This run uses the ASAP7 PDK with modified .lib files. The gates' delay, capacitance and power values were changed, so the results differ from those of the original ASAP7. The other PDK files (.lef, .gds, wire RC) are unchanged.

File: config.mk
export PLATFORM = asap7
export DESIGN_NAME = hh_mm_time_setter_flat
export DESIGN_NICKNAME = d
export VERILOG_FILES = /design/src/rtl/hh_mm_time_setter_if.sv /design/src/rtl/hh_mm_time_setter.sv /design/src/flat_wrapper.sv
export SDC_FILE = /design/constraint.sdc
export NUM_CORES = 1
export LEC_CHECK = 0
export ABC_AREA = 1
export BUFFER_PORTS_ARGS = -buffer_cell BUFx2_ASAP7_75t_R
export CORE_MARGIN = 2
export CORE_UTILIZATION = 59
export CORNER = TC
export DETAILED_ROUTE_END_ITERATION = 10
export PLACE_DENSITY = 0.82
export SLEW_MARGIN = 0
export SYNTH_ARGS = -nofsm -noshare
export SYNTH_HDL_FRONTEND = slang
export SYNTH_SLANG_ARGS = --single-unit
export TC_NLDM_LIB_FILES = /design/modified/asap7sc7p5t_AO_RVT_TT_nldm_211120.lib /design/modified/asap7sc7p5t_INVBUF_RVT_TT_nldm_220122.lib /design/modified/asap7sc7p5t_OA_RVT_TT_nldm_211120.lib /design/modified/asap7sc7p5t_SIMPLE_RVT_TT_nldm_211120.lib /design/modified/asap7sc7p5t_SEQ_RVT_TT_nldm_220123.lib
File: constraint.sdc
# times in ps, capacitances in fF
create_clock -name clk -period 220 [get_ports clk]
set_clock_uncertainty 10 [all_clocks]
set_input_delay 33 -clock clk [delete_from_list [all_inputs] [get_ports clk]]
set_output_delay 33 -clock clk [all_outputs]
set_load 1 [all_outputs]
File: src/rtl/hh_mm_time_setter_if.sv
// Button, running-time and preset/load bundle between the time setter and the
// clock counters. The setter sits on the slave side; the surrounding logic
// (buttons, counters, display) sits on the master side.
interface hh_mm_time_setter_if;
    logic       mode_btn;
    logic       inc_btn;
    logic [3:0] cur_min_units;
    logic [2:0] cur_min_tens;
    logic [4:0] cur_hour;
    logic [3:0] set_min_units;
    logic [2:0] set_min_tens;
    logic [4:0] set_hour;
    logic       load;
    logic       editing;
    logic       blank_hour;
    logic       blank_min;

    modport master (
        output mode_btn, inc_btn, cur_min_units, cur_min_tens, cur_hour,
        input  set_min_units, set_min_tens, set_hour, load, editing,
               blank_hour, blank_min
    );

    modport slave (
        input  mode_btn, inc_btn, cur_min_units, cur_min_tens, cur_hour,
        output set_min_units, set_min_tens, set_hour, load, editing,
               blank_hour, blank_min
    );
endinterface

File: src/rtl/hh_mm_time_setter.sv
// hh_mm_time_setter: turns raw mode/inc push-buttons into a debounced edit
// sequence (capture, edit hour, edit minutes, commit) that presets the hh:mm
// counters with a one-cycle load strobe, and flags which field should blink.
module hh_mm_time_setter #(
    parameter int DEBOUNCE    = 4,
    parameter int BLINK_HALF  = 8,
    parameter int REPEAT_DLY  = 16,
    parameter int REPEAT_RATE = 4,
    parameter int TIMEOUT     = 256
) (
    input  logic               clk,
    input  logic               rst,
    hh_mm_time_setter_if.slave bus
);
    localparam int DB_W    = (DEBOUNCE > 1) ? $clog2(DEBOUNCE) : 1;
    localparam int RPT_MAX = (REPEAT_DLY > REPEAT_RATE) ? REPEAT_DLY : REPEAT_RATE;
    localparam int RPT_W   = $clog2(RPT_MAX + 1);
    localparam int IDLE_W  = $clog2(TIMEOUT + 1);
    localparam int BLINK_W = (BLINK_HALF > 0) ? $clog2(2 * BLINK_HALF) : 1;

    typedef enum logic [1:0] {
        RUN      = 2'd0,
        SET_HOUR = 2'd1,
        SET_MIN  = 2'd2,
        COMMIT   = 2'd3
    } state_t;

    // Hour step: 23 and anything captured out of range both roll to 0.
    function automatic logic [4:0] next_hour(input logic [4:0] h);
        return (h >= 5'd23) ? 5'd0 : h + 5'd1;
    endfunction

    // Minute step on the BCD-ish pair {tens, units}; 59 rolls to 00.
    function automatic logic [6:0] next_min(input logic [2:0] tens, input logic [3:0] units);
        logic [2:0] t;
        logic [3:0] u;
        if (units >= 4'd9) begin
            u = 4'd0;
            t = (tens >= 3'd5) ? 3'd0 : tens + 3'd1;
        end else begin
            u = units + 4'd1;
            t = tens;
        end
        return {t, u};
    endfunction

    // Index 0 is the mode button, index 1 the inc button.
    logic [1:0]      btn_raw;
    logic [1:0]      sync1;
    logic [1:0]      sync2;
    logic [1:0]      clean;
    logic [1:0]      clean_q;
    logic [DB_W-1:0] db_cnt [2];
    logic [1:0]      press;

    logic [RPT_W-1:0]   rpt_cnt;
    logic               rpt_fast;
    logic               rpt_evt;
    logic               mode_evt;
    logic               inc_evt;

    state_t             state;
    state_t             state_nxt;
    logic               capture;
    logic               bump_hour;
    logic               bump_min;
    logic               entering_edit;
    logic               in_edit;

    logic [IDLE_W-1:0]  idle_cnt;
    logic [BLINK_W-1:0] blink_cnt;
    logic               blank_on;

    logic [4:0]         set_hour_q;
    logic [2:0]         set_tens_q;
    logic [3:0]         set_units_q;

    assign btn_raw = {bus.inc_btn, bus.mode_btn};

    // Two-flop synchronizer, then accept a new level only after it has differed
    // from the clean level for DEBOUNCE consecutive cycles.
    always_ff @(posedge clk or negedge rst) begin
        if (!rst) begin
            sync1   <= '0;
            sync2   <= '0;
            clean   <= '0;
            clean_q <= '0;
            for (int i = 0; i < 2; i++) db_cnt[i] <= '0;
        end else begin
            sync1   <= btn_raw;
            sync2   <= sync1;
            clean_q <= clean;
            for (int i = 0; i < 2; i++) begin
                if (sync2[i] == clean[i]) begin
                    db_cnt[i] <= '0;
                end else if (db_cnt[i] == DB_W'(DEBOUNCE - 1)) begin
                    clean[i]  <= sync2[i];
                    db_cnt[i] <= '0;
                end else begin
                    db_cnt[i] <= db_cnt[i] + DB_W'(1);
                end
            end
        end
    end

    assign press    = clean & ~clean_q;
    assign mode_evt = press[0];
    assign rpt_evt  = clean[1] && !press[1] &&
                      (rpt_fast ? (rpt_cnt == RPT_W'(REPEAT_RATE))
                                : (rpt_cnt == RPT_W'(REPEAT_DLY)));
    assign inc_evt  = press[1] | rpt_evt;

    // Auto-repeat timer: counts cycles since the last inc event while inc is held.
    always_ff @(posedge clk or negedge rst) begin
        if (!rst) begin
            rpt_cnt  <= '0;
            rpt_fast <= 1'b0;
        end else if (!clean[1]) begin
            rpt_cnt  <= '0;
            rpt_fast <= 1'b0;
        end else if (press[1]) begin
            rpt_cnt  <= RPT_W'(1);
            rpt_fast <= 1'b0;
        end else if (rpt_evt) begin
            rpt_cnt  <= RPT_W'(1);
            rpt_fast <= 1'b1;
        end else begin
            rpt_cnt  <= rpt_cnt + RPT_W'(1);
        end
    end

    // FSM state register.
    always_ff @(posedge clk or negedge rst) begin
        if (!rst) state <= RUN;
        else      state <= state_nxt;
    end

    // Next state and edit actions; mode wins over a same-cycle inc, and any
    // event wins over the idle timeout.
    always_comb begin
        state_nxt = state;
        capture   = 1'b0;
        bump_hour = 1'b0;
        bump_min  = 1'b0;
        case (state)
            RUN: begin
                if (mode_evt) begin
                    state_nxt = SET_HOUR;
                    capture   = 1'b1;
                end
            end
            SET_HOUR: begin
                if (mode_evt)                          state_nxt = SET_MIN;
                else if (inc_evt)                      bump_hour = 1'b1;
                else if (idle_cnt == IDLE_W'(TIMEOUT)) state_nxt = RUN;
            end
            SET_MIN: begin
                if (mode_evt)                          state_nxt = COMMIT;
                else if (inc_evt)                      bump_min  = 1'b1;
                else if (idle_cnt == IDLE_W'(TIMEOUT)) state_nxt = RUN;
            end
            COMMIT:  state_nxt = RUN;
            default: state_nxt = RUN;
        endcase
    end

    assign in_edit       = (state == SET_HOUR) || (state == SET_MIN);
    assign entering_edit = ((state_nxt == SET_HOUR) || (state_nxt == SET_MIN)) &&
                           (state_nxt != state);

    // Idle timer: counts quiet cycles in an edit state and saturates at TIMEOUT.
    always_ff @(posedge clk or negedge rst) begin
        if (!rst) begin
            idle_cnt <= '0;
        end else if (entering_edit || mode_evt || inc_evt || !in_edit) begin
            idle_cnt <= '0;
        end else if (idle_cnt != IDLE_W'(TIMEOUT)) begin
            idle_cnt <= idle_cnt + IDLE_W'(1);
        end
    end

    // Blink phase: visible half first, restarted whenever the field is entered
    // or bumped so a just-changed digit is always shown.
    always_ff @(posedge clk or negedge rst) begin
        if (!rst) begin
            blink_cnt <= '0;
        end else if (entering_edit || inc_evt) begin
            blink_cnt <= '0;
        end else if (blink_cnt == BLINK_W'(2 * BLINK_HALF - 1)) begin
            blink_cnt <= '0;
        end else begin
            blink_cnt <= blink_cnt + BLINK_W'(1);
        end
    end

    // Preset registers: loaded from the running time on capture, stepped on inc.
    always_ff @(posedge clk or negedge rst) begin
        if (!rst) begin
            set_hour_q  <= '0;
            set_tens_q  <= '0;
            set_units_q <= '0;
        end else if (capture) begin
            set_hour_q  <= bus.cur_hour;
            set_tens_q  <= bus.cur_min_tens;
            set_units_q <= bus.cur_min_units;
        end else if (bump_hour) begin
            set_hour_q  <= next_hour(set_hour_q);
        end else if (bump_min) begin
            {set_tens_q, set_units_q} <= next_min(set_tens_q, set_units_q);
        end
    end

    assign blank_on          = (blink_cnt >= BLINK_W'(BLINK_HALF));
    assign bus.set_hour      = set_hour_q;
    assign bus.set_min_tens  = set_tens_q;
    assign bus.set_min_units = set_units_q;
    assign bus.load          = (state == COMMIT);
    assign bus.editing       = in_edit;
    assign bus.blank_hour    = (state == SET_HOUR) && blank_on;
    assign bus.blank_min     = (state == SET_MIN) && blank_on;
endmodule

File: src/flat_wrapper.sv
// flat-port wrapper written by rule: the top's interface ports become plain ports
module hh_mm_time_setter_flat 
#(
    parameter int DEBOUNCE    = 4,
    parameter int BLINK_HALF  = 8,
    parameter int REPEAT_DLY  = 16,
    parameter int REPEAT_RATE = 4,
    parameter int TIMEOUT     = 256
)
  (clk, rst, bus_mode_btn, bus_inc_btn, bus_cur_min_units, bus_cur_min_tens, bus_cur_hour, bus_set_min_units, bus_set_min_tens, bus_set_hour, bus_load, bus_editing, bus_blank_hour, bus_blank_min);
  hh_mm_time_setter_if bus_i ();
  input  logic clk;
  input  logic rst;
  input wire logic [$bits(bus_i.mode_btn)-1:0] bus_mode_btn;
  input wire logic [$bits(bus_i.inc_btn)-1:0] bus_inc_btn;
  input wire logic [$bits(bus_i.cur_min_units)-1:0] bus_cur_min_units;
  input wire logic [$bits(bus_i.cur_min_tens)-1:0] bus_cur_min_tens;
  input wire logic [$bits(bus_i.cur_hour)-1:0] bus_cur_hour;
  output wire logic [$bits(bus_i.set_min_units)-1:0] bus_set_min_units;
  output wire logic [$bits(bus_i.set_min_tens)-1:0] bus_set_min_tens;
  output wire logic [$bits(bus_i.set_hour)-1:0] bus_set_hour;
  output wire logic [$bits(bus_i.load)-1:0] bus_load;
  output wire logic [$bits(bus_i.editing)-1:0] bus_editing;
  output wire logic [$bits(bus_i.blank_hour)-1:0] bus_blank_hour;
  output wire logic [$bits(bus_i.blank_min)-1:0] bus_blank_min;
  assign bus_i.mode_btn = bus_mode_btn;
  assign bus_i.inc_btn = bus_inc_btn;
  assign bus_i.cur_min_units = bus_cur_min_units;
  assign bus_i.cur_min_tens = bus_cur_min_tens;
  assign bus_i.cur_hour = bus_cur_hour;
  assign bus_set_min_units = bus_i.set_min_units;
  assign bus_set_min_tens = bus_i.set_min_tens;
  assign bus_set_hour = bus_i.set_hour;
  assign bus_load = bus_i.load;
  assign bus_editing = bus_i.editing;
  assign bus_blank_hour = bus_i.blank_hour;
  assign bus_blank_min = bus_i.blank_min;
  hh_mm_time_setter #(.DEBOUNCE(DEBOUNCE), .BLINK_HALF(BLINK_HALF), .REPEAT_DLY(REPEAT_DLY), .REPEAT_RATE(REPEAT_RATE), .TIMEOUT(TIMEOUT)) u_core (.clk(clk), .rst(rst), .bus(bus_i));
endmodule
File: asap7_excerpts/config.mk
# Some lines of asap7/config.mk
# A value set with ?= is a default, which the design's own settings replace.
export DONT_USE_CELLS          = *x1p*_ASAP7* *xp*_ASAP7*
export DONT_USE_CELLS          += SDF* ICG*
export MIN_ROUTING_LAYER       ?= M2
export MIN_CLK_ROUTING_LAYER   ?= M4
export MAX_ROUTING_LAYER       ?= M7
File: asap7_excerpts/tech.lef
# Some lines of asap7/lef/asap7_tech_1x_201209.lef
LAYER M1
  TYPE ROUTING ;
  DIRECTION VERTICAL ;
  PITCH 0.036 ;
  WIDTH 0.018 ;
END M1
LAYER M2
  TYPE ROUTING ;
  DIRECTION HORIZONTAL ;
  WIDTH 0.018 ;
  PITCH 0.045 0.036 ;
END M2
LAYER M3
  TYPE ROUTING ;
  DIRECTION VERTICAL ;
  PITCH 0.036 ;
  WIDTH 0.018 ;
END M3
LAYER M4
  TYPE ROUTING ;
  DIRECTION HORIZONTAL ;
  PITCH 0.048 ;
  WIDTH 0.024 ;
END M4
LAYER M5
  TYPE ROUTING ;
  DIRECTION VERTICAL ;
  PITCH 0.048 ;
  WIDTH 0.024 ;
END M5
LAYER M6
  TYPE ROUTING ;
  DIRECTION HORIZONTAL ;
  PITCH 0.064 ;
  WIDTH 0.032 ;
END M6
LAYER M7
  TYPE ROUTING ;
  DIRECTION VERTICAL ;
  PITCH 0.064 ;
  WIDTH 0.032 ;
  TYPE ROUTING ;
  DIRECTION VERTICAL ;
END M7
# Some lines of asap7/lef/asap7sc7p5t_28_R_1x_220121a.lef
SITE asap7sc7p5t
  CLASS CORE ;
  SIZE 0.054 BY 0.270 ;
END asap7sc7p5t
File: asap7_excerpts/setRC.tcl
# Some lines of asap7/setRC.tcl
# kohm/um and fF/um, for estimates until the routed wires are extracted.
set_layer_rc -layer M2 -resistance 4.62311E-02 -capacitance 1.84542E-01
set_layer_rc -layer M3 -resistance 3.63251E-02 -capacitance 1.53955E-01
set_layer_rc -layer M4 -resistance 2.03083E-02 -capacitance 1.89434E-01
set_layer_rc -layer M5 -resistance 1.93005E-02 -capacitance 1.71593E-01
set_layer_rc -layer M6 -resistance 1.18619E-02 -capacitance 1.76146E-01
set_layer_rc -layer M7 -resistance 1.25311E-02 -capacitance 1.47030E-01
set_wire_rc -signal -resistance 3.23151E-02 -capacitance 1.73323E-01
set_wire_rc -clock -resistance 5.13971E-02 -capacitance 1.44549E-01
File: asap7_excerpts/modified/cells.lib
/* Modified .lib (not the original ASAP7 values) */
/* Excerpt of the modified library that the flow read. Cells: for some kinds of gate, the type with
   the most instances after synthesis of run 1. Some cells of the worst setup path after layout of
   run 1 are included. Some of that path's arcs have their delay table, with only the index points
   near the path's slews and loads. Of an arc's conditions, only those that set its delay on the
   path are kept. The other tables are samples, cut to their first index points. All files have the
   units and conditions of the first. Other cells, attributes and tables are omitted. */
/* /design/modified/asap7sc7p5t_AO_RVT_TT_nldm_211120.lib (modified) */
library (asap7sc7p5t_AO_RVT_TT_nldm_211120) {
  delay_model : table_lookup;
  capacitive_load_unit (1,ff);
  leakage_power_unit : "1pW";
  time_unit : "1ps";
  voltage_unit : "1V";
  nom_voltage : 0.7;
  lu_table_template (delay_template_7x7_x1) {
    variable_1 : input_net_transition;
    variable_2 : total_output_net_capacitance;
  }
  power_lut_template (power_template_7x7_x1) {
    variable_1 : input_transition_time;
    variable_2 : total_output_net_capacitance;
  }
  cell (AOI21x1_ASAP7_75t_R) {
    area : 0.11664;
    leakage_power () {
      value : 292.006;
    }
    pin (Y) {
      direction : output;
      function : "(!A1 * !B) + (!A2 * !B)";
      timing () {
        related_pin : "A1";
        timing_sense : negative_unate;
        timing_type : combinational;
        cell_fall (delay_template_7x7_x1) {
          index_1 ("10, 20, 40, 80");
          index_2 ("2.88, 5.76, 11.52");
          values ( \
            "9.67307, 14.6909, 24.6495", \
            "11.7246, 16.6931, 26.6682", \
            "15.2844, 20.8798, 30.8146", \
            "19.9387, 27.4779, 39.0842" \
          );
        }
      }
      internal_power () {
        related_pin : "B";
        when : "(!A1 * !A2)";
        rise_power (power_template_7x7_x1) {
          index_1 ("5, 10");
          index_2 ("0.36, 0.72");
          values ( \
            "0.16234, 0.164867", \
            "0.158664, 0.161805" \
          );
        }
      }
    }
    pin (A1) {
      direction : input;
      capacitance : 1.1459;
    }
    pin (A2) {
      direction : input;
      capacitance : 0.992188;
    }
    pin (B) {
      direction : input;
      capacitance : 1.1684;
    }
  }
}
/* /design/modified/asap7sc7p5t_INVBUF_RVT_TT_nldm_220122.lib (modified) */
library (asap7sc7p5t_INVBUF_RVT_TT_nldm_211120) {
  lu_table_template (delay_template_7x7_x1) {
    variable_1 : input_net_transition;
    variable_2 : total_output_net_capacitance;
  }
  cell (BUFx2_ASAP7_75t_R) {
    area : 0.0729;
    leakage_power () {
      value : 249.66;
    }
    pin (Y) {
      direction : output;
      function : "A";
      timing () {
        related_pin : "A";
        timing_sense : positive_unate;
        timing_type : combinational;
        cell_rise (delay_template_7x7_x1) {
          index_1 ("5, 10, 20");
          index_2 ("1.44, 2.88");
          values ( \
            "8.91233, 10.6572", \
            "9.84786, 11.5561", \
            "11.548, 13.2678" \
          );
        }
      }
    }
    pin (A) {
      direction : input;
      capacitance : 0.512908;
    }
  }
  cell (INVx1_ASAP7_75t_R) {
    area : 0.04374;
    leakage_power () {
      value : 97.7133;
    }
    pin (Y) {
      direction : output;
      function : "!A";
    }
    pin (A) {
      direction : input;
      capacitance : 0.694319;
    }
  }
  cell (INVx3_ASAP7_75t_R) {
    area : 0.0729;
    pin (Y) {
      direction : output;
      function : "!A";
      timing () {
        related_pin : "A";
        timing_sense : negative_unate;
        timing_type : combinational;
        cell_rise (delay_template_7x7_x1) {
          index_1 ("20, 40");
          index_2 ("2.88, 5.76");
          values ( \
            "11.3519, 15.3818", \
            "15.3742, 20.884" \
          );
        }
      }
    }
    pin (A) {
      direction : input;
      capacitance : 1.97888;
    }
  }
}
/* /design/modified/asap7sc7p5t_OA_RVT_TT_nldm_211120.lib (modified) */
library (asap7sc7p5t_OA_RVT_TT_nldm_211120) {
  lu_table_template (delay_template_7x7_x1) {
    variable_1 : input_net_transition;
    variable_2 : total_output_net_capacitance;
  }
  cell (OAI21x1_ASAP7_75t_R) {
    area : 0.11664;
    leakage_power () {
      value : 313.79;
    }
    pin (Y) {
      direction : output;
      function : "(!A1 * !A2) + (!B)";
      timing () {
        related_pin : "B";
        timing_sense : negative_unate;
        timing_type : combinational;
        when : "(!A1 * A2)";
        cell_fall (delay_template_7x7_x1) {
          index_1 ("20, 40, 80");
          index_2 ("1.44, 2.88, 5.76");
          values ( \
            "10.9546, 14.1423, 20.1229", \
            "14.1938, 18.2956, 25.1007", \
            "18.4983, 24.0772, 32.9844" \
          );
        }
      }
    }
    pin (A1) {
      direction : input;
      capacitance : 1.22364;
    }
    pin (A2) {
      direction : input;
      capacitance : 1.04775;
    }
    pin (B) {
      direction : input;
      capacitance : 1.37576;
    }
  }
}
/* /design/modified/asap7sc7p5t_SIMPLE_RVT_TT_nldm_211120.lib (modified) */
library (asap7sc7p5t_SIMPLE_RVT_TT_nldm_211120) {
  lu_table_template (delay_template_7x7_x1) {
    variable_1 : input_net_transition;
    variable_2 : total_output_net_capacitance;
  }
  power_lut_template (power_template_7x7_x1) {
    variable_1 : input_transition_time;
    variable_2 : total_output_net_capacitance;
  }
  cell (AND2x2_ASAP7_75t_R) {
    area : 0.08748;
    leakage_power () {
      value : 390.941;
    }
    pin (Y) {
      direction : output;
      function : "(A * B)";
      timing () {
        related_pin : "A";
        timing_sense : positive_unate;
        timing_type : combinational;
        cell_rise (delay_template_7x7_x1) {
          index_1 ("5, 10, 20");
          index_2 ("1.44, 2.88");
          values ( \
            "18.0519, 21.3806", \
            "19.1771, 22.4958", \
            "21.3217, 24.6347" \
          );
        }
      }
    }
    pin (A) {
      direction : input;
      capacitance : 0.589658;
    }
    pin (B) {
      direction : input;
      capacitance : 0.642113;
    }
  }
  cell (NAND2x1_ASAP7_75t_R) {
    area : 0.08748;
    leakage_power () {
      value : 229.001;
    }
    pin (Y) {
      direction : output;
      function : "(!A) + (!B)";
      timing () {
        related_pin : "B";
        timing_sense : negative_unate;
        timing_type : combinational;
        cell_fall (delay_template_7x7_x1) {
          index_1 ("5, 10, 20");
          index_2 ("0.72, 1.44");
          values ( \
            "5.08739, 6.75462", \
            "6.35211, 8.01411", \
            "7.96832, 10.2249" \
          );
        }
      }
    }
    pin (A) {
      direction : input;
      capacitance : 0.970379;
    }
    pin (B) {
      direction : input;
      capacitance : 0.970524;
    }
  }
  cell (NOR2x1_ASAP7_75t_R) {
    area : 0.08748;
    leakage_power () {
      value : 118.17;
    }
    pin (Y) {
      direction : output;
      function : "(!A * !B)";
      timing () {
        related_pin : "B";
        timing_sense : negative_unate;
        timing_type : combinational;
        cell_rise (delay_template_7x7_x1) {
          index_1 ("5, 10");
          index_2 ("0.72, 1.44, 2.88");
          values ( \
            "7.80893, 10.6048, 16.0243", \
            "9.22778, 12.0929, 17.4538" \
          );
        }
      }
      internal_power () {
        related_pin : "B";
        rise_power (power_template_7x7_x1) {
          index_1 ("5, 10, 20");
          index_2 ("0.72, 1.44");
          values ( \
            "0.164218, 0.167437", \
            "0.159012, 0.163964", \
            "0.155437, 0.158076" \
          );
        }
      }
    }
    pin (A) {
      direction : input;
      capacitance : 0.821115;
    }
    pin (B) {
      direction : input;
      capacitance : 0.834088;
    }
  }
  cell (OR3x1_ASAP7_75t_R) {
    area : 0.08748;
    leakage_power () {
      value : 157.071;
    }
    pin (Y) {
      direction : output;
      function : "(A) + (B) + (C)";
      timing () {
        related_pin : "A";
        timing_sense : positive_unate;
        timing_type : combinational;
        cell_rise (delay_template_7x7_x1) {
          index_1 ("5, 10");
          index_2 ("0.72, 1.44");
          values ( \
            "6.7854, 8.34615", \
            "7.64, 9.1978" \
          );
        }
      }
    }
    pin (A) {
      direction : input;
      capacitance : 0.615169;
    }
    pin (B) {
      direction : input;
      capacitance : 0.575184;
    }
    pin (C) {
      direction : input;
      capacitance : 0.575482;
    }
  }
  cell (TIEHIx1_ASAP7_75t_R) {
    area : 0.04374;
    leakage_power () {
      value : 1.13111;
    }
    pin (H) {
      direction : output;
      function : "1";
    }
  }
  cell (XOR2x2_ASAP7_75t_R) {
    area : 0.16038;
    leakage_power () {
      value : 658.061;
    }
    pin (Y) {
      direction : output;
      function : "(A * !B) + (!A * B)";
      timing () {
        related_pin : "A";
        timing_sense : positive_unate;
        timing_type : combinational;
        when : "!B";
        cell_rise (delay_template_7x7_x1) {
          index_1 ("5, 10, 20");
          index_2 ("1.44, 2.88");
          values ( \
            "12.0946, 14.1458", \
            "12.728, 14.7777", \
            "13.9024, 15.9426" \
          );
        }
      }
    }
    pin (A) {
      direction : input;
      capacitance : 0.893212;
    }
    pin (B) {
      direction : input;
      capacitance : 0.94287;
    }
  }
}
/* /design/modified/asap7sc7p5t_SEQ_RVT_TT_nldm_220123.lib (modified) */
library (asap7sc7p5t_SEQ_RVT_TT_nldm_220123) {
  lu_table_template (delay_template_7x7) {
    variable_1 : input_net_transition;
    variable_2 : total_output_net_capacitance;
  }
  power_lut_template (passive_power_template_7x1) {
    variable_1 : input_transition_time;
  }
  cell (DFFASRHQNx1_ASAP7_75t_R) {
    area : 0.37908;
    leakage_power () {
      value : 773.327;
    }
    pin (QN) {
      direction : output;
      function : "IQN";
      timing () {
        related_pin : "CLK";
        timing_sense : non_unate;
        timing_type : rising_edge;
        cell_fall (delay_template_7x7) {
          index_1 ("20, 40");
          index_2 ("1.44, 2.88, 5.76");
          values ( \
            "41.091, 46.999, 55.7295", \
            "44.7732, 50.683, 59.4161" \
          );
        }
      }
    }
    pin (CLK) {
      direction : input;
      capacitance : 0.555479;
      internal_power () {
        when : "(!D * !RESETN * !SETN * !QN)";
        rise_power (passive_power_template_7x1) {
          index_1 ("5, 10");
          values ( \
            "0.136177, 0.134695" \
          );
        }
      }
    }
    pin (D) {
      direction : input;
      capacitance : 0.674015;
    }
    pin (RESETN) {
      direction : input;
      capacitance : 0.887748;
    }
    pin (SETN) {
      direction : input;
      capacitance : 1.29534;
    }
    ff (IQN,IQNN) {
      clear : "!SETN";
      clocked_on : "CLK";
      next_state : "!D";
      preset : "!RESETN";
    }
  }
}
(results with the modified .lib)
# == Word-level counts from Yosys, hierarchy flattened ==
# Cells that the tools add are included.
# op_classes
n_lt_le_gt_ge,4
n_addsub,8
eq_ne,17
n_mux,39
mul,0
reduce_logical,22
div,0
bitwise_logic,5
n_shift,0
# ops
op,n
$mux 5,6
$mux 4,6
$mux 2,9
$mux 9,2
$mux 3,5
$add 5x1->5 const B,2
$eq 2x2->1 const B,5
$mux 1,10
$add 9x1->9 const B,1
$eq 9x9->1 const B,1
$ne 9x9->1 const B,1
$add 4x1->4 const B,2
$ge 4x4->1 const B,2
$pmux 2 s4,1
$reduce_bool 2->1,4
$logic_or 1x1->1,6
$reduce_and 2->1,3
$eq 5x3->1 const B,1
$eq 5x5->1 const B,1
$ge 5x5->1 const B,1
$logic_and 1x1->1,5
$add 2x1->2 const B,2
$eq 2x1->1 const B,2
$eq 4x4->1 const B,1
other kinds (13),16
# totals
output_inout_bits,16
latchBits,0
register_bits,45
mem_bits_ro,0
ramBits,0
mem_count,0
in_bits,16
word_cells,110

# == Logic depth before layout (Yosys ltp) ==
# Gate-level depths: netlist of run 1.
# depth
ltp_word,16
ltp_mapped,8
ltp_nobuf,8

# == Worst setup path before layout of run 1 ==
# No wires, ideal clock.
# synth_timing
path_type,flip-flop to flip-flop
start,register u_core.clean[0]
end,"register u_core.set_hour_q[0], in the netlist u_core.bus.set_hour[0]"
t_arrival_ps,163.2
setup_time_ps,12.2
path_stages_with_launch,8
synth_period_minus_slack_ps,185.4
slack_ps,34.6
t_required_ps,197.8
n_path_buf,0
cell_sequence,DFFASRHQNx1 > INVx5 > NAND2x2 > INVx4 > OR3x1 > OAI21x1 > OAI21x1 > NAND2x2
# synth_via
elab_chain_len,4
elab_cells_between_ends,7
# synth_rtl
element,line,source
"start, declared",hh_mm_time_setter.sv:51,logic [1:0] clean;
"start signal, assigned by index",hh_mm_time_setter.sv:97,clean[i] <= sync2[i];
$and 2x2->2 (*),hh_mm_time_setter.sv:106,assign press = clean & ~clean_q;
$mux 1 (on tied branches),-,
$mux 1,hh_mm_time_setter.sv:145,case (state)
$mux 5 or $reduce_bool 2->1 (tied branches),-,
"end signal, assigned",hh_mm_time_setter.sv:203,set_hour_q <= bus.cur_hour;
"end signal, assigned",hh_mm_time_setter.sv:207,set_hour_q <= next_hour(set_hour_q);
"end, declared",hh_mm_time_setter.sv:74,logic [4:0] set_hour_q;
# Every way passes the cells marked *; elsewhere a longest branch is shown, timed or not.
# A chain may end at the register's enable or synchronous reset.

# == Worst setup path after layout of run 1 ==
# layout_timing
start,register u_core.clean[1]
end,"register u_core.set_hour_q[2], in the netlist u_core.bus.set_hour[2]"
# layout_via
elab_chain_len,9
# layout_rtl
element,line,source
$and 2x2->2,hh_mm_time_setter.sv:106,
$logic_not 1->1,hh_mm_time_setter.sv:108,assign rpt_evt = clean[1] && !press[1] &&
$logic_and 1x1->1 (2 in a row),hh_mm_time_setter.sv:108,
$or 1x1->1 (*),hh_mm_time_setter.sv:111,assign inc_evt = press[1] | rpt_evt;
$mux 1 (*),hh_mm_time_setter.sv:154,else if (inc_evt) bump_hour = 1'b1;
$mux 1 (*),-,
$mux 1 (*),hh_mm_time_setter.sv:145,
$reduce_bool 2->1 (no source line) (*),-,
# Marks and branches as above.

# == Use of the excerpt's cells after synthesis of run 1 ==
# synth_cells_by_type
lib_cell,n,area_um2
DFFASRHQNx1,45,17.059
INVx1,44,1.925
NOR2x1,26,2.274
NAND2x1,22,1.925
OR3x1,21,1.837
AOI21x1,18,2.100
XOR2x2,12,1.925
OAI21x1,11,1.283
AND2x2,10,0.875
BUFx2,2,0.146
INVx3,1,0.073
TIEHIx1,1,0.044
other types (15),55,5.570
all cells,268,37.033

# == Slew, load and delay along the final worst setup path of run 1 ==
# Loads are pin plus wire capacitance. Wire resistance can move a delay away from a plain table lookup.
# layout_path_start
path_type,flip-flop to flip-flop
launch_clock_arrival_ps,28.2
# layout_path_arcs
lib_cell,pins,edges,wire_delay_in_ps,input_slew_ps,fanout,load_fF,cell_delay_ps,out_arrival_ps
DFFASRHQNx1,CLK to QN,rise to fall,0.0,24.1,4,4.58,52.7,80.9
INVx3,A to Y,fall to rise,0.4,33.7,5,3.87,15.7,97.0
NAND2x1,B to Y,rise to fall,0.2,18.5,1,1.03,8.6,105.8
NOR2x1,B to Y,fall to rise,0.1,9.8,2,2.12,14.5,120.4
AOI21x1,A1 to Y,rise to fall,0.2,22.2,4,4.61,15.0,135.6
OAI21x1,A2 to Y,fall to rise,0.3,21.9,10,11.23,40.0,175.9
OAI21x1,B to Y,rise to fall,0.9,78.2,1,2.07,20.7,197.5
NAND2x2,B to Y,fall to rise,0.2,23.7,1,0.72,9.7,207.3
# layout_path_end
t_arrival_ps,207.4
t_required_ps,226.0
slack_ps,18.6

(results with the modified .lib)
==> run_summary.xml, run 1 <==
<?xml version="1.0" encoding="UTF-8"?>
<metrics>
  <group name="detailed_routing">
    <metric name="remaining_drc_errors" unit="">0</metric>
    <metric name="m2Wirelength" unit="um">217</metric>
    <metric name="route.detailed.vias_per_inst" unit="">5.90</metric>
    <metric name="routed_wirelength" unit="um">600</metric>
    <metric name="m3WireLength" unit="um">299</metric>
    <metric name="detailroute.via_count" unit="">2424</metric>
    <metric name="post_drt_wl_per_cell" unit="um">1.46</metric>
    <metric name="ant_nets" unit="">0</metric>
    <metric name="m4RoutedLength" unit="um">56</metric>
    <metric name="dr.first_iter.drc_count" unit="">70</metric>
    <metric name="first_pass_iters" unit="">4</metric>
  </group>
  <group name="place">
    <metric name="dp_hpwl" unit="um">482</metric>
    <metric name="placement.io_buffers" unit="">31</metric>
    <metric name="gpl.final_weighted_congestion" unit="">0.556</metric>
    <metric name="place_inst" unit="">400</metric>
    <metric name="preCtsSetupSlack" unit="ps">23.7</metric>
  </group>
  <group name="final_layout">
    <metric name="instances_no_fill" unit="">411</metric>
    <metric name="design.final.nets" unit="">371</metric>
    <metric name="syn2layout_area_growth" unit="%">18.4</metric>
    <metric name="inserted_diodes" unit="">0</metric>
    <metric name="fill_cells" unit="">320</metric>
    <metric name="final_layout_size_suffix_gt1_frac" unit="">0.270</metric>
  </group>
  <group name="clock_tree">
    <metric name="clock_transition_at_the_register_clock_pins_on_the_worst_setup_and_hold_paths_after_cts" unit="ps">24</metric>
    <metric name="numCtsBuffers" unit="">5</metric>
    <metric name="post_cts_resize_count" unit="">0</metric>
    <metric name="cts_root_buffer" unit="">BUFx2_ASAP7_75t_R</metric>
    <metric name="numClockSinks" unit="">45</metric>
    <metric name="number_of_h_tree_levels" unit="">2</metric>
    <metric name="max-clock-path-buffers" unit="">2</metric>
    <metric name="worst_skew_pair.late_latency" unit="ps">29</metric>
    <metric name="tritoncts_clock_tree" unit="">done</metric>
  </group>
  <group name="logic_synthesis">
    <metric name="synth_area_per_cell" unit="um^2">0.138</metric>
    <metric name="complex_gate_fraction_of_the_synthesized_area" unit="">0.134</metric>
    <metric name="synthesized_area_fraction_occupied_by_adder_cells" unit="">0</metric>
    <metric name="yosysSeqAreaShare" unit="">0.461</metric>
    <metric name="synth_largest_type_area_fraction" unit="">0.461</metric>
    <metric name="post-synth-top-area-cell" unit="">DFFASRHQNx1_ASAP7_75t_R</metric>
    <metric name="synthArstFlopShare" unit="">1.00</metric>
    <metric name="synth_comb_area_leader" unit="">simple AND/OR/NAND/NOR gates</metric>
    <metric name="yosys-top-cells-area" unit="">DFFASRHQNx1_ASAP7_75t_R 46%, NOR2x1_ASAP7_75t_R 6.1%, AOI21x1_ASAP7_75t_R 5.7%, INVx1_ASAP7_75t_R 5.2%, NAND2x1_ASAP7_75t_R 5.2%</metric>
    <metric name="synth.top_cells.by_count" unit="">45 x DFFASRHQNx1_ASAP7_75t_R, 44 x INVx1_ASAP7_75t_R, 26 x NOR2x1_ASAP7_75t_R, 22 x NAND2x1_ASAP7_75t_R, 21 x OR3x1_ASAP7_75t_R</metric>
    <metric name="synth-xor-area-share" unit="">0.0650</metric>
    <metric name="yosys_warnings" unit="">1</metric>
    <metric name="yosys.cell_count.top_type" unit="">DFFASRHQNx1_ASAP7_75t_R</metric>
    <metric name="cell_area_synth" unit="um^2">37.0</metric>
    <metric name="synth_cells" unit="">268</metric>
    <metric name="ys_types" unit="">27</metric>
    <metric name="synth-seq-cells" unit="">45</metric>
    <metric name="synth-main-ff-cell" unit="">DFFASRHQNx1_ASAP7_75t_R</metric>
    <metric name="synthSimpleGateAreaFrac" unit="">0.270</metric>
  </group>
  <group name="timing">
    <metric name="rsz0062_at_grt" unit="">false</metric>
    <metric name="post-route-min-period" unit="ps">201</metric>
    <metric name="finalHoldWorstSlack" unit="ps">3.76</metric>
    <metric name="worst_pin_slew" unit="ps">126</metric>
    <metric name="final_hold_viol_count" unit="">0</metric>
    <metric name="max_slew_margin" unit="">0.607</metric>
    <metric name="timing.final.crit_share" unit="">0.916</metric>
    <metric name="max_freq" unit="MHz">4960</metric>
    <metric name="setup_tns" unit="ps">0</metric>
    <metric name="timing.final.max_slew_violations" unit="">0</metric>
    <metric name="setup_viol" unit="">0</metric>
    <metric name="timing.final.ws_setup" unit="ps">18.6</metric>
  </group>
  <group name="hold_path">
    <metric name="holdCritPathClass" unit="">input pin to register</metric>
  </group>
  <group name="job">
    <metric name="cap_viol_max_count" unit="">0</metric>
  </group>
  <group name="power_and_ir_drop">
    <metric name="switching_portion_of_total_power" unit="">0.598</metric>
    <metric name="power.ir.vdd_worst" unit="mV">6.09</metric>
    <metric name="internal_power" unit="W">0.000356</metric>
    <metric name="static-leakage-power" unit="nW">63.8</metric>
    <metric name="relative_contribution_of_sequential_cells_to_total_power" unit="">0.268</metric>
    <metric name="pwr-share-clk" unit="">0.124</metric>
    <metric name="power.share.combinational" unit="">0.608</metric>
    <metric name="power_density" unit="nW/um^2">20200</metric>
    <metric name="power" unit="W">0.000887</metric>
    <metric name="p_switching" unit="W">0.000531</metric>
  </group>
  <group name="grt">
    <metric name="first_global_vias" unit="">2290</metric>
    <metric name="grt_overflow" unit="">0</metric>
    <metric name="grt_first_pass_wirelength" unit="um">1010</metric>
    <metric name="gr-usage-all-layers" unit="">0.0540</metric>
    <metric name="grt_start_max_net_pins" unit="">46</metric>
  </group>
  <group name="floorplanning">
    <metric name="io_pins" unit="">32</metric>
    <metric name="chipWidth" unit="um">11.9</metric>
    <metric name="fp.dieH" unit="um">11.9</metric>
    <metric name="design.die.area" unit="um^2">142</metric>
    <metric name="core_region_area" unit="um^2">59.2</metric>
    <metric name="std_cell_rows" unit="">28</metric>
    <metric name="initial_utilization" unit="">0.626</metric>
  </group>
  <group name="setup_path">
    <metric name="path_max_fanout" unit="">10</metric>
    <metric name="worst_ep_required_time" unit="ps">226</metric>
    <metric name="timing.critical_path.arrival" unit="ps">207</metric>
    <metric name="criticalPathCategory" unit="">register to register</metric>
    <metric name="crit_path_end_kind" unit="">register</metric>
    <metric name="worst_setup_path_start_kind" unit="">register</metric>
  </group>
  <group name="outcome">
    <metric name="status" unit="">finished clean</metric>
  </group>
</metrics>
-- registers in the layout, indices dropped and copies added (netlist names) --
name / count
u_core.idle_cnt: 9
u_core.bus.set_hour: 5
u_core.rpt_cnt: 5
u_core.blink_cnt: 4
u_core.bus.set_min_units: 4
u_core.db_cnt: 4
u_core.bus.set_min_tens: 3
u_core.clean: 2
u_core.clean_q: 2
u_core.state: 2
u_core.sync1: 2
u_core.sync2: 2
u_core.rpt_fast: 1
-- cells by family after synthesis --
kind of cell,count (synthesis)
AND/OR/NAND/NOR,109
buffers and inverters,52
AO/OA/AOI/OAI,46
XOR/XNOR,15
other,1
flip-flops,45
-- layer usage --
| metal | part of all wire | global-route usage | vias up |
|---|---|---|---|
| M2 | 0.36 | 0.117 | 1316 |
| M1 | - | - | 968 |
| M6 | 0 | 0 | 0 |
| M3 | 0.50 | 0.111 | 117 |
| M7 | 0 | 0 | - |
| M5 | 0.043 | 0.0153 | 0 |
| M4 | 0.093 | 0.0195 | 23 |
-- cell usage in the layout, fill, tap and decap left out, types with 2 or more instances in the layout --
cell	n
NAND2x1_ASAP7_75t_R	22
NOR2x1_ASAP7_75t_R	26
BUFx2_ASAP7_75t_R	40
OR2x2_ASAP7_75t_R	12
INVx4_ASAP7_75t_R	2
OR3x1_ASAP7_75t_R	21
NAND2x2_ASAP7_75t_R	4
OA21x2_ASAP7_75t_R	2
AND2x2_ASAP7_75t_R	10
INVx2_ASAP7_75t_R	2
DFFASRHQNx1_ASAP7_75t_R	45
BUFx3_ASAP7_75t_R	4
AND3x1_ASAP7_75t_R	4
AO21x1_ASAP7_75t_R	13
OR4x1_ASAP7_75t_R	8
INVx1_ASAP7_75t_R	44
TIEHIx1_ASAP7_75t_R	45
OAI21x1_ASAP7_75t_R	11
XOR2x2_ASAP7_75t_R	12
AOI21x1_ASAP7_75t_R	18
XNOR2x2_ASAP7_75t_R	3
-- timing repair --
item                      in CTS  in global routing
setup buffers                  0                  0
hold buffers                   4                  0
hold endpoints to repair       2                  0
-- layout make-up --
| cell class | count | area [um^2] | area share |
|---|---|---|---|
| multi-input cells | 170 | 17.4 | 0.397 |
| tie cells | 45 | 1.97 | 0.0449 |
| flip-flops and latches | 45 | 17.1 | 0.389 |
| inverters | 49 | 2.30 | 0.0525 |
| repair buffers | 39 | 2.90 | 0.0662 |
| clock inverters | 1 | 0.0875 | 0.00199 |
| clock buffers | 6 | 0.510 | 0.0116 |
| well taps | 56 | 1.63 | 0.0372 |
-- power groups by stage --
| stage | clock (W) | sequential [W] | combinational, W |
|---|---|---|---|
| after global placement | 0 | 0.000239 | 0.000535 |
| after floorplan | 0 | 0.000231 | 0.000451 |
| after CTS | 0.000112 | 0.000238 | 0.000544 |
| after global routing | 0.000119 | 0.000245 | 0.000575 |
| final | 0.000110 | 0.000237 | 0.000539 |
| after detailed placement | 0 | 0.000241 | 0.000540 |
-- critical path: stages (launching register included) --
cell	delay [ps]
DFFASRHQNx1_ASAP7_75t_R	53
INVx3_ASAP7_75t_R	16
NAND2x1_ASAP7_75t_R	9
NOR2x1_ASAP7_75t_R	14
AOI21x1_ASAP7_75t_R	15
OAI21x1_ASAP7_75t_R	40
OAI21x1_ASAP7_75t_R	21
NAND2x2_ASAP7_75t_R	10
-- worst paths after layout --
check	slack, ps	startpoint	depth (start not counted)	endpoint
max	19	u_core.clean[1]$_DFFE_PN0P_	7	u_core.bus.set_hour[2]$_DFFE_PN0P_
min in group asynchronous	12	rst	1	u_core.idle_cnt[7]$_DFFE_PN0P_
max reg2reg	19	u_core.clean[1]$_DFFE_PN0P_	7	u_core.bus.set_hour[2]$_DFFE_PN0P_
min	4	bus_cur_min_units[1]	3	u_core.bus.set_min_units[1]$_DFFE_PN0P_
max in group asynchronous	155	rst	1	u_core.bus.set_hour[4]$_DFFE_PN0P_
min reg2reg	22	u_core.sync1[0]$_DFF_PN0_	1	u_core.sync2[0]$_DFF_PN0_
-- metrics by stage --
step / util / instance area [um^2]
finish: 0.741 / 43.9
global route: 0.741 / 43.9
CTS: 0.741 / 43.9
detailed placement: 0.726 / 43.0
global placement: 0.726 / 43.0
floorplan: - / 39.0
Note: power is estimated with default switching activity, not from simulation.
==> run 2: changes to the inputs <==
--- a/config.mk
+++ b/config.mk
@@ -11,7 +11,9 @@
 export CORE_UTILIZATION = 59
 export CORNER = TC
 export DETAILED_ROUTE_END_ITERATION = 10
+export MAX_ROUTING_LAYER = M5
 export PLACE_DENSITY = 0.82
+export REMOVE_ABC_BUFFERS = 1
 export SLEW_MARGIN = 0
 export SYNTH_ARGS = -nofsm -noshare
 export SYNTH_HDL_FRONTEND = slang
(results with the modified .lib)
==> run_summary.xml, run 2 (synthesized netlist as in run 1, its figures left out) <==
<?xml version="1.0" encoding="UTF-8"?>
<metrics>
  <group name="final_layout">
    <metric name="largest_register" unit="">u_core.idle_cnt</metric>
    <metric name="inserted_diodes" unit="">0</metric>
    <metric name="design.final.nets" unit="">372</metric>
    <metric name="mostFrequentLayoutCells" unit="">45 x DFFASRHQNx1_ASAP7_75t_R, 45 x TIEHIx1_ASAP7_75t_R, 44 x INVx1_ASAP7_75t_R, 41 x BUFx2_ASAP7_75t_R, 26 x NOR2x1_ASAP7_75t_R</metric>
    <metric name="final_layout_size_suffix_gt1_frac" unit="">0.272</metric>
    <metric name="syn2layout_area_growth" unit="%">19.2</metric>
    <metric name="largest_register_ff_count" unit="">9</metric>
    <metric name="postLayoutCoreUtil" unit="">0.746</metric>
  </group>
  <group name="grt">
    <metric name="grt_start_max_net_pins" unit="">46</metric>
    <metric name="grt_first_pass_wirelength" unit="um">1010</metric>
    <metric name="grt_overflow" unit="">0</metric>
    <metric name="gr-usage-all-layers" unit="">0.0712</metric>
    <metric name="first_global_vias" unit="">2231</metric>
  </group>
  <group name="setup_path">
    <metric name="timing.critical_path.cells" unit="">INVx5, NAND2x2, INVx4, OR3x1, OAI21x1, NOR2x1, AOI21x1</metric>
    <metric name="worst_ep_required_time" unit="ps">228</metric>
    <metric name="path_max_fanout" unit="">11</metric>
    <metric name="timing.critical_path.arrival" unit="ps">210</metric>
    <metric name="worst_setup_path_start_kind" unit="">register</metric>
    <metric name="cp_top_family" unit="">simple AND/OR/NAND/NOR gates</metric>
    <metric name="criticalPathCategory" unit="">register to register</metric>
    <metric name="cpPeakStageDelay" unit="ps">51</metric>
    <metric name="cp.buffers_inverters" unit="">2</metric>
    <metric name="crit_path_end_kind" unit="">register</metric>
    <metric name="cell_at_the_slowest_stage_of_the_critical_path" unit="">DFFASRHQNx1_ASAP7_75t_R</metric>
  </group>
  <group name="outcome">
    <metric name="status" unit="">finished clean</metric>
  </group>
  <group name="timing">
    <metric name="worst_pin_slew" unit="ps">131</metric>
    <metric name="rsz0062_at_grt" unit="">false</metric>
    <metric name="final_hold_viol_count" unit="">0</metric>
    <metric name="timing.final.max_slew_violations" unit="">0</metric>
    <metric name="max_freq" unit="MHz">4950</metric>
    <metric name="post-route-min-period" unit="ps">202</metric>
    <metric name="setup_tns" unit="ps">0</metric>
    <metric name="max_slew_margin" unit="">0.590</metric>
    <metric name="timing.final.crit_share" unit="">0.917</metric>
    <metric name="setup_viol" unit="">0</metric>
  </group>
  <group name="detailed_routing">
    <metric name="detailroute.via_count" unit="">2453</metric>
    <metric name="routed_wirelength" unit="um">604</metric>
    <metric name="remaining_drc_errors" unit="">0</metric>
    <metric name="m3WireLength" unit="um">286</metric>
    <metric name="m4RoutedLength" unit="um">69</metric>
    <metric name="m2Wirelength" unit="um">224</metric>
    <metric name="ant_nets" unit="">0</metric>
    <metric name="routed.top_layer" unit="">M5</metric>
    <metric name="post_drt_wl_per_cell" unit="um">1.47</metric>
    <metric name="dr.first_iter.drc_count" unit="">29</metric>
    <metric name="first_pass_iters" unit="">2</metric>
    <metric name="route.detailed.vias_per_inst" unit="">5.95</metric>
  </group>
  <group name="power_and_ir_drop">
    <metric name="power_density" unit="nW/um^2">20500</metric>
    <metric name="static-leakage-power" unit="nW">64.8</metric>
    <metric name="power.ir.vdd_worst" unit="mV">4.91</metric>
  </group>
  <group name="place">
    <metric name="placement.io_buffers" unit="">31</metric>
    <metric name="gpl.final_weighted_congestion" unit="">0.582</metric>
    <metric name="dp_hpwl" unit="um">465</metric>
  </group>
  <group name="clock_tree">
    <metric name="number_of_h_tree_levels" unit="">2</metric>
    <metric name="worst_skew_pair.late_latency" unit="ps">30</metric>
    <metric name="post_cts_resize_count" unit="">0</metric>
    <metric name="numClockSinks" unit="">45</metric>
    <metric name="max-clock-path-buffers" unit="">2</metric>
    <metric name="numCtsBuffers" unit="">5</metric>
    <metric name="cts_hold_buffers" unit="">4</metric>
    <metric name="clock_transition_at_the_register_clock_pins_on_the_worst_setup_and_hold_paths_after_cts" unit="ps">26</metric>
    <metric name="tritoncts_clock_tree" unit="">done</metric>
    <metric name="cts_post_setup_buffers_inserted" unit="">0</metric>
    <metric name="cts_root_buffer" unit="">BUFx2_ASAP7_75t_R</metric>
  </group>
  <group name="floorplanning">
    <metric name="io_pins" unit="">32</metric>
    <metric name="initial_utilization" unit="">0.626</metric>
    <metric name="std_cell_rows" unit="">28</metric>
    <metric name="core_region_area" unit="um^2">59.2</metric>
    <metric name="design.die.area" unit="um^2">142</metric>
    <metric name="chipWidth" unit="um">11.9</metric>
    <metric name="fp.dieH" unit="um">11.9</metric>
  </group>
  <group name="job">
    <metric name="cap_viol_max_count" unit="">0</metric>
  </group>
  <group name="hold_path">
    <metric name="holdCritPathClass" unit="">input pin to register</metric>
  </group>
</metrics>
-- run 2: area by class of cell --
cell class | count | area [um^2]
multi-input combinational | 170 | 17.4
timing repair buffer | 40 | 3.03
tie | 45 | 1.97
sequential | 45 | 17.1
inverter | 49 | 2.30
clock buffer | 6 | 0.685
fill | 318 | 15.0
tap | 56 | 1.63
clock inverter | 1 | 0.0729
-- run 2: power by group --
part           internal, W  leakage, nW  total, W  switching (W)
clock            0.0000368         1.71  0.000126      0.0000892
sequential        0.000158         19.5  0.000235      0.0000767
combinational     0.000175         43.6  0.000544       0.000369
-- run 2: path summary, 6_finish.rpt --
kind	from	end	slack, ps	cells past startpoint
max in group asynchronous	rst	u_core.idle_cnt[8]$_DFFE_PN0P_	157	1
hold / removal	bus_cur_min_tens[0]	u_core.bus.set_min_tens[0]$_DFFE_PN0P_	3	3
hold reg to reg	u_core.sync1[0]$_DFF_PN0_	u_core.sync2[0]$_DFF_PN0_	19	1
setup reg to reg	u_core.clean[0]$_DFFE_PN0P_	u_core.bus.set_min_units[1]$_DFFE_PN0P_	18	7
min in group asynchronous	rst	u_core.bus.set_min_units[0]$_DFFE_PN0P_	8	1
setup / recovery	u_core.clean[0]$_DFFE_PN0P_	u_core.bus.set_min_units[1]$_DFFE_PN0P_	18	7
-- run 2: layer usage --
layer  vias up  GRT usage
M1         970          -
M2        1331      0.123
M3         135      0.105
M4          17     0.0207
M5           0     0.0180
M6           0          -
M7           -          -
-- run 2: tightest hold or removal path, delay by kind of cell --
family	cells	cell delay, ps
AO/OA/AOI/OAI	2	13
buffers and inverters	1	8
-- run 2: per-stage QoR --
stage,power [W],hold WS (ps),setup WS [ps],cell area [um^2],cells
floorplan,0.000676,9.24,20.4,38.7,309
finish,0.000905,3.29,18.2,44.1,412
CTS,0.000910,1.23,19.3,44.1,411
global placement,0.000775,21.8,25.8,43.0,400
global route,0.000958,0.862,11.0,44.1,412
detailed placement,0.000782,22.4,21.7,43.0,400
==> run 3: changes to the inputs <==
--- a/config.mk
+++ b/config.mk
@@ -12,7 +12,7 @@
 export CORNER = TC
 export DETAILED_ROUTE_END_ITERATION = 10
 export MAX_ROUTING_LAYER = M5
-export PLACE_DENSITY = 0.82
+export PLACE_DENSITY_LB_ADDON = 0.08
 export REMOVE_ABC_BUFFERS = 1
 export SLEW_MARGIN = 0
 export SYNTH_ARGS = -nofsm -noshare
(results with the modified .lib)
==> run_summary.xml, run 3 (synthesized netlist as in run 1, its figures left out) <==
<?xml version="1.0" encoding="UTF-8"?>
<metrics>
  <group name="floorplanning">
    <metric name="design.die.area" unit="um^2">142</metric>
    <metric name="core_region_area" unit="um^2">59.2</metric>
    <metric name="initial_utilization" unit="">0.626</metric>
    <metric name="fp.dieH" unit="um">11.9</metric>
    <metric name="std_cell_rows" unit="">28</metric>
    <metric name="chipWidth" unit="um">11.9</metric>
    <metric name="io_pins" unit="">32</metric>
  </group>
  <group name="clock_tree">
    <metric name="clock_transition_at_the_register_clock_pins_on_the_worst_setup_and_hold_paths_after_cts" unit="ps">22</metric>
    <metric name="max-clock-path-buffers" unit="">2</metric>
    <metric name="worst_skew_pair.late_latency" unit="ps">28</metric>
    <metric name="number_of_h_tree_levels" unit="">2</metric>
    <metric name="cts_post_setup_buffers_inserted" unit="">0</metric>
    <metric name="numClockSinks" unit="">45</metric>
    <metric name="cts_root_buffer" unit="">BUFx2_ASAP7_75t_R</metric>
    <metric name="numCtsBuffers" unit="">5</metric>
    <metric name="tritoncts_clock_tree" unit="">done</metric>
  </group>
  <group name="detailed_routing">
    <metric name="remaining_drc_errors" unit="">0</metric>
    <metric name="first_pass_iters" unit="">2</metric>
    <metric name="detailroute.via_count" unit="">2417</metric>
    <metric name="m2Wirelength" unit="um">235</metric>
    <metric name="m4RoutedLength" unit="um">64</metric>
    <metric name="post_drt_wl_per_cell" unit="um">1.45</metric>
    <metric name="routed_wirelength" unit="um">597</metric>
    <metric name="m3WireLength" unit="um">274</metric>
    <metric name="route.detailed.vias_per_inst" unit="">5.87</metric>
    <metric name="dr.first_iter.drc_count" unit="">79</metric>
    <metric name="ant_nets" unit="">0</metric>
  </group>
  <group name="final_layout">
    <metric name="final_layout_size_suffix_gt1_frac" unit="">0.272</metric>
    <metric name="largest_register_ff_count" unit="">9</metric>
    <metric name="fill_cells" unit="">330</metric>
    <metric name="inserted_diodes" unit="">0</metric>
    <metric name="design.final.nets" unit="">371</metric>
    <metric name="mostFrequentLayoutCells" unit="">45 x DFFASRHQNx1_ASAP7_75t_R, 45 x TIEHIx1_ASAP7_75t_R, 44 x INVx1_ASAP7_75t_R, 40 x BUFx2_ASAP7_75t_R, 26 x NOR2x1_ASAP7_75t_R</metric>
    <metric name="multi_input_area" unit="um^2">17.4</metric>
    <metric name="syn2layout_area_growth" unit="%">18.6</metric>
    <metric name="largest_register" unit="">u_core.idle_cnt</metric>
    <metric name="sequential_area" unit="um^2">17.1</metric>
  </group>
  <group name="grt">
    <metric name="first_global_vias" unit="">2320</metric>
    <metric name="gr-usage-all-layers" unit="">0.0717</metric>
    <metric name="grt_overflow" unit="">0</metric>
    <metric name="grt_start_max_net_pins" unit="">46</metric>
    <metric name="grt_first_pass_wirelength" unit="um">1030</metric>
  </group>
  <group name="power_and_ir_drop">
    <metric name="power.ir.vdd_worst" unit="mV">4.79</metric>
    <metric name="power_density" unit="nW/um^2">20200</metric>
    <metric name="static-leakage-power" unit="nW">64.0</metric>
    <metric name="power" unit="W">0.000889</metric>
  </group>
  <group name="timing">
    <metric name="max_slew_margin" unit="">0.565</metric>
    <metric name="worst_pin_slew" unit="ps">139</metric>
    <metric name="setup_viol" unit="">0</metric>
    <metric name="final_hold_viol_count" unit="">0</metric>
    <metric name="rsz0062_at_grt" unit="">false</metric>
    <metric name="max_freq" unit="MHz">5000</metric>
    <metric name="timing.final.crit_share" unit="">0.908</metric>
    <metric name="timing.final.max_slew_violations" unit="">0</metric>
    <metric name="finalHoldWorstSlack" unit="ps">3.57</metric>
    <metric name="timing.final.ws_setup" unit="ps">20.2</metric>
    <metric name="post-route-min-period" unit="ps">200</metric>
    <metric name="setup_tns" unit="ps">0</metric>
  </group>
  <group name="job">
    <metric name="cap_viol_max_count" unit="">0</metric>
  </group>
  <group name="setup_path">
    <metric name="worst_setup_path_start_kind" unit="">register</metric>
    <metric name="crit_path_end_kind" unit="">register</metric>
    <metric name="worst_ep_required_time" unit="ps">227</metric>
    <metric name="criticalPathCategory" unit="">register to register</metric>
    <metric name="path_max_fanout" unit="">9</metric>
    <metric name="timing.critical_path.arrival" unit="ps">207</metric>
  </group>
  <group name="outcome">
    <metric name="status" unit="">finished clean</metric>
  </group>
  <group name="hold_path">
    <metric name="holdCritPathClass" unit="">input pin to register</metric>
  </group>
  <group name="place">
    <metric name="dp_hpwl" unit="um">477</metric>
    <metric name="placement.io_buffers" unit="">31</metric>
    <metric name="preCtsSetupSlack" unit="ps">25.3</metric>
    <metric name="gpl.final_weighted_congestion" unit="">0.631</metric>
  </group>
</metrics>
## run 3: path summary, 6_finish.rpt
| kind | from | endpoint | slack, ps | cells past startpoint |
|---|---|---|---|---|
| worst min-delay path | bus_cur_min_units[1] | u_core.bus.set_min_units[1]$_DFFE_PN0P_ | 4 | 3 |
| worst max-delay path | u_core.clean[0]$_DFFE_PN0P_ | u_core.bus.set_hour[4]$_DFFE_PN0P_ | 20 | 8 |
| max in group asynchronous | rst | u_core.bus.set_min_tens[0]$_DFFE_PN0P_ | 151 | 1 |
| worst min register to register | u_core.sync1[0]$_DFF_PN0_ | u_core.sync2[0]$_DFF_PN0_ | 21 | 1 |
| worst max register to register | u_core.clean[0]$_DFFE_PN0P_ | u_core.bus.set_hour[4]$_DFFE_PN0P_ | 20 | 8 |
| min in group asynchronous | rst | u_core.bus.set_min_units[0]$_DFFE_PN0P_ | 9 | 1 |
## run 3: per-layer routing
layer,global-route usage,part of all wire,vias up
M3,0.105,0.46,120
M7,-,0,-
M6,-,0,0
M5,0.0186,0.039,0
M1,-,-,969
M4,0.0178,0.11,20
M2,0.127,0.39,1308
## run 3: critical path: stages (launching register included)
cell and delay, ps:
DFFASRHQNx1_ASAP7_75t_R 50, INVx5_ASAP7_75t_R 10, NAND2x2_ASAP7_75t_R 16, INVx4_ASAP7_75t_R 13, OR3x1_ASAP7_75t_R 18, OAI21x1_ASAP7_75t_R 34, BUFx3_ASAP7_75t_R 17, AOI21x1_ASAP7_75t_R 8
NAND2x2_ASAP7_75t_R 8
## run 3: area by class of cell
class / instances / share of cell area
timing repair buffer: 39 / 0.0660
tap: 56 / 0.0372
clock buffer: 8 / 0.0153
tie: 45 / 0.0448
inverter: 49 / 0.0524
multi-input combinational: 170 / 0.396
sequential: 45 / 0.388
## run 3: metrics by stage
step,instances,cell area [um^2],utilization
finish,412,43.9,0.742
global route,412,43.9,0.742
CTS,412,43.9,0.742
detailed placement,400,43.0,0.726
global placement,400,43.0,0.726
floorplan,309,38.7,-
## run 3: report_power, final
| group | switching (W) | internal [W] | total, W |
|---|---|---|---|
| Clock | 0.0000806 | 0.0000311 | 0.000112 |
| Combinational | 0.000366 | 0.000174 | 0.000540 |
| Sequential | 0.0000799 | 0.000158 | 0.000238 |
## run 3: what timing repair did
action / in CTS / in global routing
hold endpoints to repair: 2 / 0
hold buffers: 4 / 0
resized for setup: 0 / 0
